$ cat src/rtl/multicycle_cpu.sv
// multicycle_cpu: FSM-sequenced multi-cycle core (PC, regfile, decoder, ALU).
// Fetch and data accesses share one req/ack memory port, so RAM latency may vary.
// Ports:
//   clk, reset (async, active-high)
//   mem_req/mem_we/mem_addr/mem_wdata out, mem_rdata/mem_ack in
//   halted, illegal_op (sticky), flag_z, flag_c, pc_out (debug)
module multicycle_cpu #(
  parameter int DATA_W   = 16,
  parameter int ADDR_W   = 8,
  parameter int NUM_REGS = 4,
  parameter int RESET_PC = 0
) (
  input  logic              clk,
  input  logic              reset,
  output logic              mem_req,
  output logic              mem_we,
  output logic [ADDR_W-1:0] mem_addr,
  output logic [DATA_W-1:0] mem_wdata,
  input  logic [DATA_W-1:0] mem_rdata,
  input  logic              mem_ack,
  output logic              halted,
  output logic              illegal_op,
  output logic              flag_z,
  output logic              flag_c,
  output logic [ADDR_W-1:0] pc_out
);

  localparam int RA_W = (NUM_REGS > 1) ? $clog2(NUM_REGS) : 1;
  localparam logic [ADDR_W-1:0] PC0 = ADDR_W'(RESET_PC);

  localparam logic [3:0] OP_NOP   = 4'h0;
  localparam logic [3:0] OP_LOAD  = 4'h1;
  localparam logic [3:0] OP_STORE = 4'h2;
  localparam logic [3:0] OP_ADD   = 4'h3;
  localparam logic [3:0] OP_SUB   = 4'h4;
  localparam logic [3:0] OP_AND   = 4'h5;
  localparam logic [3:0] OP_OR    = 4'h6;
  localparam logic [3:0] OP_XOR   = 4'h7;
  localparam logic [3:0] OP_LDI   = 4'h8;
  localparam logic [3:0] OP_JMP   = 4'h9;
  localparam logic [3:0] OP_BEQZ  = 4'hA;
  localparam logic [3:0] OP_BNEZ  = 4'hB;
  localparam logic [3:0] OP_HALT  = 4'hF;

  typedef enum logic [2:0] {
    S_FETCH,
    S_DECODE,
    S_EXEC,
    S_MEM,
    S_WB,
    S_HALT
  } state_t;

  state_t            r_state;
  logic [ADDR_W-1:0] r_pc;
  logic [DATA_W-1:0] r_ir;
  logic [DATA_W-1:0] r_a;
  logic [DATA_W-1:0] r_b;
  logic [DATA_W-1:0] r_res;
  logic [DATA_W-1:0] r_regs [NUM_REGS];
  logic              r_z;
  logic              r_c;
  logic              r_ill;
  logic              r_halt;
  logic              r_req;
  logic              r_we;
  logic [ADDR_W-1:0] r_addr;
  logic [DATA_W-1:0] r_wdata;

  logic [3:0]        w_op;
  logic [RA_W-1:0]   w_rd;
  logic [RA_W-1:0]   w_rs;
  logic [ADDR_W-1:0] w_a;
  logic [DATA_W:0]   w_alu;
  logic              w_is_alu;
  logic              w_is_br;
  logic              w_taken;
  logic [ADDR_W-1:0] w_tgt;
  logic [ADDR_W-1:0] w_pc_inc;

  assign w_op     = r_ir[DATA_W-1 -: 4];
  assign w_rd     = r_ir[DATA_W-5 -: RA_W];
  assign w_rs     = r_ir[DATA_W-5-RA_W -: RA_W];
  assign w_a      = r_ir[ADDR_W-1:0];
  assign w_pc_inc = r_pc + ADDR_W'(1);
  assign w_is_alu = (w_op >= OP_ADD) && (w_op <= OP_XOR);
  assign w_is_br  = (w_op == OP_JMP) || (w_op == OP_BEQZ) ||
                    (w_op == OP_BNEZ);
  // Branches test the register value, never flag_z.
  assign w_taken  = (w_op == OP_JMP) ||
                    ((w_op == OP_BEQZ) && (r_a == '0)) ||
                    ((w_op == OP_BNEZ) && (r_a != '0));
  assign w_tgt    = w_taken ? w_a : r_pc;

  // Extra top bit carries ADD carry-out / SUB borrow.
  always_comb begin
    w_alu = '0;
    case (w_op)
      OP_ADD:  w_alu = {1'b0, r_a} + {1'b0, r_b};
      OP_SUB:  w_alu = {1'b0, r_a} - {1'b0, r_b};
      OP_AND:  w_alu = {1'b0, r_a & r_b};
      OP_OR:   w_alu = {1'b0, r_a | r_b};
      OP_XOR:  w_alu = {1'b0, r_a ^ r_b};
      OP_LDI:  w_alu = (DATA_W+1)'(w_a);
      default: w_alu = '0;
    endcase
  end

  always_ff @(posedge clk or posedge reset) begin
    if (reset) begin
      r_state <= S_FETCH;
      r_pc    <= PC0;
      r_ir    <= '0;
      r_a     <= '0;
      r_b     <= '0;
      r_res   <= '0;
      r_z     <= 1'b0;
      r_c     <= 1'b0;
      r_ill   <= 1'b0;
      r_halt  <= 1'b0;
      r_req   <= 1'b0;
      r_we    <= 1'b0;
      r_addr  <= '0;
      r_wdata <= '0;
      for (int i = 0; i < NUM_REGS; i++) r_regs[i] <= '0;
    end else begin
      case (r_state)
        S_FETCH: begin
          // Only reached with req low straight after reset.
          if (!r_req) begin
            r_req  <= 1'b1;
            r_we   <= 1'b0;
            r_addr <= r_pc;
          end else if (mem_ack) begin
            r_ir    <= mem_rdata;
            r_pc    <= w_pc_inc;
            r_req   <= 1'b0;
            r_state <= S_DECODE;
          end
        end
        S_DECODE: begin
          r_a <= r_regs[w_rd];
          r_b <= r_regs[w_rs];
          case (w_op)
            OP_NOP: begin
              r_req   <= 1'b1;
              r_addr  <= r_pc;
              r_state <= S_FETCH;
            end
            OP_LOAD, OP_STORE: begin
              r_req   <= 1'b1;
              r_we    <= (w_op == OP_STORE);
              r_addr  <= w_a;
              r_wdata <= r_regs[w_rd];
              r_state <= S_MEM;
            end
            OP_HALT: begin
              r_halt  <= 1'b1;
              r_state <= S_HALT;
            end
            4'hC, 4'hD, 4'hE: begin
              r_ill   <= 1'b1;
              r_halt  <= 1'b1;
              r_state <= S_HALT;
            end
            default: r_state <= S_EXEC;
          endcase
        end
        S_EXEC: begin
          if (w_is_br) begin
            r_pc    <= w_tgt;
            r_addr  <= w_tgt;
            r_req   <= 1'b1;
            r_state <= S_FETCH;
          end else begin
            r_res <= w_alu[DATA_W-1:0];
            if (w_is_alu) begin
              r_z <= (w_alu[DATA_W-1:0] == '0);
              r_c <= w_alu[DATA_W];
            end
            r_state <= S_WB;
          end
        end
        S_MEM: begin
          if (mem_ack) begin
            r_we <= 1'b0;
            if (r_we) begin
              // Store done: next request is the fetch.
              r_addr  <= r_pc;
              r_state <= S_FETCH;
            end else begin
              r_req   <= 1'b0;
              r_res   <= mem_rdata;
              r_state <= S_WB;
            end
          end
        end
        S_WB: begin
          r_regs[w_rd] <= r_res;
          r_req        <= 1'b1;
          r_addr       <= r_pc;
          r_state      <= S_FETCH;
        end
        S_HALT: r_req <= 1'b0;
        default: r_state <= S_HALT;
      endcase
    end
  end

  assign mem_req    = r_req;
  assign mem_we     = r_we;
  assign mem_addr   = r_addr;
  assign mem_wdata  = r_wdata;
  assign halted     = r_halt;
  assign illegal_op = r_ill;
  assign flag_z     = r_z;
  assign flag_c     = r_c;
  assign pc_out     = r_pc;

endmodule

$ cat config.mk
export PLATFORM = asap7
export DESIGN_NAME = multicycle_cpu
export DESIGN_NICKNAME = d
export VERILOG_FILES = /design/src/rtl/multicycle_cpu.sv
export SDC_FILE = /design/constraint.sdc
export NUM_CORES = 1
export LEC_CHECK = 0
export ABC_CLOCK_PERIOD_IN_PS = 1000
export BUFFER_PORTS_ARGS = -buffer_cell BUFx2_ASAP7_75t_R
export CAP_MARGIN = 10
export CELL_PAD_IN_SITES_DETAIL_PLACEMENT = 2
export CELL_PAD_IN_SITES_GLOBAL_PLACEMENT = 2
export CORE_MARGIN = 2
export CORE_UTILIZATION = 43
export CORNER = WC
export CTS_BUF_LIST = BUFx8_ASAP7_75t_R
export DETAILED_ROUTE_END_ITERATION = 16
export MAX_ROUTING_LAYER = M5
export PLACE_DENSITY_LB_ADDON = 0.15
export SLEW_MARGIN = 0
export SYNTH_ARGS = -nofsm -noshare
export SYNTH_HDL_FRONTEND = slang
export SYNTH_SLANG_ARGS = --single-unit
$ cat constraint.sdc
# times in ps, capacitances in fF
create_clock -name clk -period 1000 [get_ports clk]
set_input_delay 50 -clock clk [delete_from_list [all_inputs] [get_ports clk]]
set_output_delay 50 -clock clk [all_outputs]
set_load 2 [all_outputs]
==> summary.txt, run 1 <==
fin. max-slew vios: 0
Die ar.: 574 sq um
Post-DP HPWL: 3480 um
CTS root buf: BUFx8
share of layout cells above drive strength 1: 0.345
ys async rst share: 1.00
final hold viol count: 0
die width: 24.0 um
crit path launch type: flop
Pwr Density: 7110 mW/mm^2
core area: 392 sq um
register area share after synthesis: 0.374
Yosys top cell by area: DFFASRHQNx1
Site Rows: 73
via-per-instance ratio: 7.91
crit path cell chain: NAND2x1 -> OR3x1 -> AND2x2 -> XNOR2x2 -> FAx1 -> INVx1 -> FAx1 -> AND5x1 -> OR3x1 -> OA22x2 -> AO221x1 -> AND4x1 -> OR3x1 -> AO21x1 -> AND4x1 -> AO31x2
predominant post-synthesis flop cell: DFFASRHQNx1
CP bufs+invs: 1
fin crit share: 0.943
worst r2r src: r_ir[12]$_DFFE_PP0P_
# clock sinks: 169
Post-route DRC: 0
global-route wire length before repair: 7130 um
final setup TNS: 0 ps
required time of the critical path: 1065 ps
nets: 1513
DRT iter0 DRCs: 402
post-layout util: 0.476
GP Congestion: 0.654
# resized after CTS: 0
Post-Syn Instances: 1309
crit path from: r_ir[12]$_DFFE_PP0P_
CP delay by family, top: simple AND/OR/NAND/NOR gates
largest net degree at the start of global routing: 72
drt total wl: 4820 um
upper clock frequency limit: 1060 MHz
slew at the pin with the worst max-slew slack: 265 ps
# H-tree levels: 4
antenna-violating nets left: 0
top cell type's share of synthesized area: 0.374
maxcap violations: 0
crit path DAT: 1008 ps
Critical Setup Path Class: flop to flop
# IOs: 57
CTS Buf Count: 17
routed len/inst: 2.92 um
Worst setup EP type: flop
ant diodes: 0
flops & latches, synth: 169
top cells by area, synth: DFFASRHQNx1, OA21x2, NAND2x1, AO21x1, OA211x2
grt ovf: 0
distinct cell type count after synthesis: 44
worst skew pair latency: 99 ps
CP Max Fanout: 9
Largest stage delay, worst path: 99 ps
Synth-to-Final Area Change: 8.92%
wl on M2: 1980 um
post-route minimum period: 943 ps
First-pass DRT Iterations: 4
Detail Route M4 WL: 350 um
setup violators final: 0
# fillers: 2632
Die H: 24.0 um
I/O Buffers: 56
Tot Pwr: 1.33 mW
clk_skew: 10.4 ps
Worst-path clk slew: 27 ps
RSZ-0062 raised after global routing: false
area of the mapped netlist: 171 sq um
CTS tree: built
status: finished clean
routed wl M3: 2390 um
Initial Util: 0.437
worst hold path class: input port to async pin
Max VDD drop: 1.77 mV
total leakage power: 1720 nW
yosys warns: 1
CP max stage cell: DFFASRHQNx1
clock tree buffer depth: 2
via count: 13100
cell repeated most along the worst path: OR3x1
GRT Util Overall: 0.129
Rel. slew slack: 0.173
vias in the first global route: 11800
Post-Syn Area per Cell: 0.131 sq um
-- power by group --
| part | switching, mW | internal [mW] | leakage [nW] |
|---|---|---|---|
| Sequential | 0.106 | 0.281 | 420 |
| Combinational | 0.399 | 0.428 | 1230 |
| Clock | 0.0571 | 0.0531 | 72.3 |
| Total | 0.562 | 0.762 | 1720 |
-- placed cells by master, fill, tap and decap left out, drive strengths merged, types with 2 or more instances in the layout --
cell type,n
NAND3,4
OA21,167
AO31,2
TIEHI,169
OA22,6
XOR2,9
XNOR2,33
NAND2,179
OAI22,3
AND3,20
AO32,9
BUF,112
AND4,13
AOI211,4
AO22,9
OR5,3
INV,137
AND2,47
OA211,80
OR4,7
AO21,117
NOR2,53
MAJ,6
OAI21,12
OR3,37
AO221,7
OR2,41
FA,2
OA31,3
OA222,4
AOI21,25
DFFASRHQN,169
AOI22,4
AND5,8
-- synthesized netlist by cell type, types with 12 or more instances --
| cell | number |
|---|---|
| AND3x1 | 18 |
| INVx1 | 125 |
| NAND2x1 | 179 |
| DFFASRHQNx1 | 169 |
| OR3x1 | 37 |
| NOR2x1 | 53 |
| BUFx2 | 90 |
| OR2x2 | 41 |
| AND4x1 | 13 |
| AO21x1 | 117 |
| OA211x2 | 80 |
| OA21x2 | 167 |
| AOI21x1 | 25 |
| OAI21x1 | 12 |
| XNOR2x2 | 30 |
| AND2x2 | 46 |
-- cell families (layout without fill, tap and decap cells) --
family | after synthesis | after routing | synth area share
buf+inv | 222 | 249 | 0.0757
flops | 169 | 169 | 0.374
simple gates | 413 | 413 | 0.218
other cells | 1 | 169 | 0.000255
xor+xnor | 42 | 42 | 0.0396
compound gates | 454 | 454 | 0.286
fa+ha+maj | 8 | 8 | 0.00698
-- flip-flops by register name (all words and copies together) (netlist names), 3 cells and up --
signal     flops
r_ir          16
mem_addr       8
mem_wdata     16
pc_out         8
r_a           16
r_regs        64
r_b           16
r_res         16
r_state        3
-- routing by layer --
layer	vias up	GRT usage	share of wire
M1	4657	-	-
M2	7657	0.237	0.41
M3	658	0.204	0.50
M4	81	0.0182	0.073
M5	0	0.0212	0.021
M6	0	-	0
M7	-	-	0
-- per-stage QoR --
stage / setup WS, ps / cell area, sq um / hold WS [ps] / cells
2_1_floorplan: 122 / 179 / 61.3 / 1477
3_3_place_gp: 86.8 / 181 / 80.7 / 1602
3_5_place_dp: 68.3 / 181 / 82.1 / 1602
4_1_cts: 65.2 / 187 / 11.1 / 1650
5_1_grt: 31.2 / 187 / 6.31 / 1650
6_report: 56.9 / 187 / 12.4 / 1650
-- final cells by class --
type | count | area [sq um] | area share
clock inverters | 12 | 0.744 | 0.00399
repair buffers | 93 | 7.06 | 0.0378
multi-input cells | 917 | 94.2 | 0.505
tie cells | 169 | 7.39 | 0.0396
clock buffers | 19 | 3.32 | 0.0178
well taps | 146 | 4.26 | 0.0228
inverters | 125 | 5.51 | 0.0295
flip-flops and latches | 169 | 64.1 | 0.343
-- worst min-delay path, cell delays in order --
cell	delay [ps]
BUFx2	23
BUFx2	30
INVx4	55
-- final timing paths --
path | depth (start not counted) | slack, ps | endpoint
max | 16 | 57 | flag_z$_DFFE_PP0P_
min | 3 | 12 | r_regs[58]$_DFFE_PP0P_
max reg2reg | 16 | 57 | flag_z$_DFFE_PP0P_
min reg2reg | 1 | 82 | halted$_DFFE_PP0P_
max in group asynchronous | 4 | 771 | mem_addr[1]$_DFFE_PP0P_
min in group clk | 3 | 19 | r_ir[3]$_DFFE_PP0P_
-- timing repair --
action | 4_1_cts | 5_1_grt
endpoints found under the setup margin | 0 | 0
hold buffers | 17 | 0
setup buffers | 0 | 0
endpoints found under the hold margin | 55 | 0
No activity file was read; power rests on OpenSTA's default activity.
==> run 2, diff against run 1 <==
--- a/config.mk
+++ b/config.mk
@@ -6,7 +6,7 @@
 export NUM_CORES = 1
 export LEC_CHECK = 0
 export ABC_CLOCK_PERIOD_IN_PS = 1000
-export BUFFER_PORTS_ARGS = -buffer_cell BUFx2_ASAP7_75t_R
+export BUFFER_PORTS_ARGS = -buffer_cell BUFx3_ASAP7_75t_R
 export CAP_MARGIN = 10
 export CELL_PAD_IN_SITES_DETAIL_PLACEMENT = 2
 export CELL_PAD_IN_SITES_GLOBAL_PLACEMENT = 2
==> summary.txt, run 2 (synthesis results as in run 1) <==
required time of the critical path: 1065 ps
First-pass DRT Iterations: 4
Largest register FFs: 64
vias in the first global route: 11900
final worst slack: 62.7 ps
grt ovf: 0
GRT Util Overall: 0.130
Die H: 24.0 um
combinational power share: 0.626
worst skew pair latency: 96 ps
Hold Path Depth: 3
# IOs: 57
GR peak layer: M2
Post-route DRC: 0
Pwr Density: 7130 mW/mm^2
Rel. slew slack: 0.166
M4 GRT Util: 0.0172
Post-DP HPWL: 3490 um
setup violators final: 0
Max VDD drop: 1.81 mV
Initial Util: 0.437
via-per-instance ratio: 7.93
global-route wire length before repair: 7230 um
Worst-path clk slew: 27 ps
switching power total: 0.566 mW
GP Congestion: 0.643
I/O Buffers: 56
Site Rows: 73
fin. max-slew vios: 0
setup slack at placement: 73.0 ps
worst hold path class: input port to flop
Largest Register: r_regs
antenna-violating nets left: 0
RSZ-0062 raised after global routing: false
switching share of total power: 0.423
CTS root buf: BUFx8
crit path DAT: 1002 ps
status: finished clean
largest net degree at the start of global routing: 84
Synth-to-Final Area Change: 9.33%
DRT iter0 DRCs: 357
R2R setup slack: 63 ps
crit path launch type: flop
CP Max Fanout: 9
most common cell after layout, fill and taps aside: NAND2x1
# H-tree levels: 4
Clock Power Share: 0.083
slew at the pin with the worst max-slew slack: 267 ps
M2 global-route usage: 0.239
CTS tree: built
nets: 1512
# fillers: 2653
most frequent cells in the layout: NAND2x1, DFFASRHQNx1, TIEHIx1
# clock sinks: 169
CTS Buf Count: 17
share of layout cells above drive strength 1: 0.345
ant diodes: 0
final setup TNS: 0 ps
routed len/inst: 2.95 um
area occupied by multi-input gates: 94.2 sq um
hold_buf cts: 17
# Post-CTS Setup Buffers: 0
total leakage power: 1750 nW
drt total wl: 4870 um
core area: 392 sq um
Critical Setup Path Class: flop to flop
post-route minimum period: 937 ps
clk_skew: 7.43 ps
Die ar.: 574 sq um
maxcap violations: 0
die width: 24.0 um
Worst setup EP type: flop
Reg area: 64.1 sq um
upper clock frequency limit: 1070 MHz
fin crit share: 0.937
clock tree buffer depth: 2
worst reg-to-reg path cell count: 16
# resized after CTS: 0
Flop pwr share: 0.291
final hold viol count: 0
via count: 13100
Int Pwr: 0.768 mW
M3 Usage GRT: 0.207
==> run 2: area by class of cell <==
| cell class | instances | share of cell area |
|---|---|---|
| clock buffer | 19 | 0.0178 |
| clock inverter | 13 | 0.00405 |
| inverter | 125 | 0.0294 |
| multi-input combinational | 917 | 0.503 |
| sequential | 169 | 0.342 |
| tap | 146 | 0.0227 |
| tie | 169 | 0.0395 |
| timing repair buffer | 92 | 0.0413 |
==> run 2: critical path, stage by stage (launching register included) <==
cell and delay (ps):
DFFASRHQNx1 99, NAND2x1 51, OR3x1 80, AND2x2 52
XNOR2x2 57, FAx1 48, INVx1 39, FAx1 58
AND5x1 74, OR3x1 27, OA22x2 39, AO221x1 65
AND4x1 65, OR3x1 39, AO21x1 32, AND4x1 47
AO31x2 33
==> run 2: stage by stage <==
step	utilization	cells	hold WS [ps]	cell area [sq um]	power (mW)
floorplan	-	1477	61.3	179	1.10
finish	0.478	1650	15.4	187	1.34
CTS	0.478	1650	10.7	187	1.33
detailed placement	0.465	1601	82.0	182	1.22
global route	0.478	1650	9.84	187	1.39
global placement	0.465	1601	80.7	182	1.21
==> run 2: power groups by stage <==
stage	Clock, mW	Combinational [mW]	Sequential (mW)
final	0.110	0.836	0.389
after global routing	0.116	0.875	0.395
after CTS	0.111	0.835	0.388
after detailed placement	0	0.831	0.391
after global placement	0	0.820	0.389
after floorplan	0	0.755	0.344
==> run 2: path summary, 6_finish.rpt <==
path,start,end
min in group asynchronous,reset,r_regs[58]$_DFFE_PP0P_
setup / recovery,r_ir[12]$_DFFE_PP0P_,flag_z$_DFFE_PP0P_
hold / removal,mem_rdata[1],r_ir[1]$_DFFE_PP0P_
hold reg to reg,illegal_op$_DFFE_PP0P_,illegal_op$_DFFE_PP0P_
max in group asynchronous,reset,r_b[3]$_DFFE_PP0P_
setup reg to reg,r_ir[12]$_DFFE_PP0P_,flag_z$_DFFE_PP0P_
==> run 2: per-layer routing <==
metal  routed length, um  up-vias
M1                     -     4656
M7                     0        -
M2                  2000     7794
M6                     0        0
M4                   299       73
M5                    97        0
M3                  2470      560
==> run 3, diff against run 2 <==
--- a/config.mk
+++ b/config.mk
@@ -17,6 +17,7 @@
 export DETAILED_ROUTE_END_ITERATION = 16
 export MAX_ROUTING_LAYER = M5
 export PLACE_DENSITY_LB_ADDON = 0.15
+export REMOVE_ABC_BUFFERS = 1
 export SLEW_MARGIN = 0
 export SYNTH_ARGS = -nofsm -noshare
 export SYNTH_HDL_FRONTEND = slang
==> summary.txt, run 3 (synthesis results as in run 1) <==
Largest register FFs: 64
Pwr Density: 7110 mW/mm^2
CP Max Fanout: 11
I/O Buffers: 56
GRT Util Overall: 0.127
Synth-to-Final Area Change: 9.47%
Max VDD drop: 1.75 mV
fin. max-slew vios: 0
drt total wl: 4780 um
Int Pwr: 0.767 mW
Post-DP HPWL: 3490 um
required time of the critical path: 1064 ps
CP max stage cell: DFFASRHQNx1
global-route wire length before repair: 7100 um
Worst setup EP type: flop
grt ovf: 0
upper clock frequency limit: 1120 MHz
final setup TNS: 0 ps
Clock Power Share: 0.083
Post-route DRC: 0
post-route minimum period: 892 ps
hold_buf cts: 17
# resized after CTS: 0
vias in the first global route: 12000
crit path cell chain: OR3x1 -> AND2x2 -> XNOR2x2 -> FAx1 -> INVx1 -> FAx1 -> OA211x2 -> OR3x1 -> OA22x2 -> AO221x1 -> AO31x2 -> XOR2x2 -> OA21x2 -> AND5x1 -> AO31x2
switching power total: 0.565 mW
switching share of total power: 0.423
First-pass DRT Iterations: 4
CTS tree: built
routed len/inst: 2.89 um
final hold viol count: 0
status: finished clean
via-per-instance ratio: 7.86
Site Rows: 73
setup violators final: 0
Critical Setup Path Class: flop to flop
placed inst area: 182 sq um
Initial Util: 0.437
crit path DAT: 956 ps
largest net degree at the start of global routing: 79
final worst slack: 108 ps
ant diodes: 0
maxcap violations: 0
crit path launch type: flop
most frequent cells in the layout: NAND2x1, DFFASRHQNx1, TIEHIx1
worst hold path class: input port to flop
Flop pwr share: 0.293
DRT iter0 DRCs: 344
worst skew pair latency: 95 ps
total leakage power: 1750 nW
Rel. slew slack: 0.132
Largest stage delay, worst path: 138 ps
share of layout cells above drive strength 1: 0.348
combinational power share: 0.624
Worst-path clk slew: 27 ps
GP Congestion: 0.667
die width: 24.0 um
clk_skew: 6.79 ps
CTS Buf Count: 17
slew at the pin with the worst max-slew slack: 278 ps
Die H: 24.0 um
final instance area: 188 sq um
antenna-violating nets left: 0
# clock sinks: 169
nets: 1515
setup slack at placement: 121 ps
most common cell after layout, fill and taps aside: NAND2x1
# H-tree levels: 4
Largest Register: r_regs
clock tree buffer depth: 2
fin crit share: 0.892
# IOs: 57
Die ar.: 574 sq um
via count: 13000
core area: 392 sq um
CTS root buf: BUFx8
RSZ-0062 raised after global routing: false
# Post-CTS Setup Buffers: 0
# fillers: 2623
run 3: changes by cell type in the layout (fill, tap and decap cells not counted), sizes merged:
| cell | before | now |
|---|---|---|
| INV | 138 | 139 |
| BUF | 111 | 113 |
run 3: final cells by class:
class	instances	area, sq um	share of cell area
Multi-Input combinational cell	917	94.2	0.502
Tie cell	169	7.39	0.0394
Inverter	125	5.51	0.0294
Sequential cell	169	64.1	0.342
Clock buffer	18	3.15	0.0168
Tap cell	146	4.26	0.0227
Clock inverter	14	0.991	0.00529
Timing Repair Buffer	95	7.93	0.0423
run 3: path summary, 6_finish.rpt:
path | to | cells past startpoint | slack, ps | start
setup / recovery | flag_z$_DFFE_PP0P_ | 15 | 108 | r_ir[14]$_DFFE_PP0P_
hold / removal | r_ir[5]$_DFFE_PP0P_ | 3 | 15 | mem_rdata[5]
setup reg to reg | flag_z$_DFFE_PP0P_ | 15 | 108 | r_ir[14]$_DFFE_PP0P_
hold reg to reg | mem_addr[6]$_DFFE_PP0P_ | 1 | 83 | mem_addr[6]$_DFFE_PP0P_
max in group asynchronous | mem_addr[0]$_DFFE_PP0P_ | 4 | 777 | reset
min in group asynchronous | r_regs[62]$_DFFE_PP0P_ | 3 | 18 | reset
run 3: metal layers:
layer  share of wire  global-route usage  wire length, um
M7                 0                   -                0
M6                 0                   -                0
M5             0.018              0.0189               85
M4             0.063              0.0172              303
M3              0.50               0.204             2380
M2              0.42               0.233             2010
run 3: power groups by stage:
stage,Sequential (mW),Combinational (mW),Clock [mW]
after floorplan,0.393,0.680,0
final,0.391,0.832,0.111
after global placement,0.391,0.816,0
after global routing,0.398,0.869,0.117
after CTS,0.390,0.830,0.112
after detailed placement,0.393,0.826,0
run 3: through the flow:
stage	util	std cells	hold slack, ps	total power [mW]
4_1_cts	0.479	1653	9.91	1.33
5_1_grt	0.479	1653	7.96	1.38
3_3_place_gp	0.465	1604	80.6	1.21
2_1_floorplan	-	1380	62.2	1.07
6_report	0.479	1653	14.8	1.33
3_5_place_dp	0.465	1604	84.0	1.22
run 3: critical path: cells and delay by family (launching register included):
family,cells,cell delay (ps)
AO/OA/AOI/OAI,6,299
AND/OR/NAND/NOR,4,204
flip-flops,1,138
XOR/XNOR,2,94
adder cells (fa/ha/maj),2,85
buffers and inverters,1,38
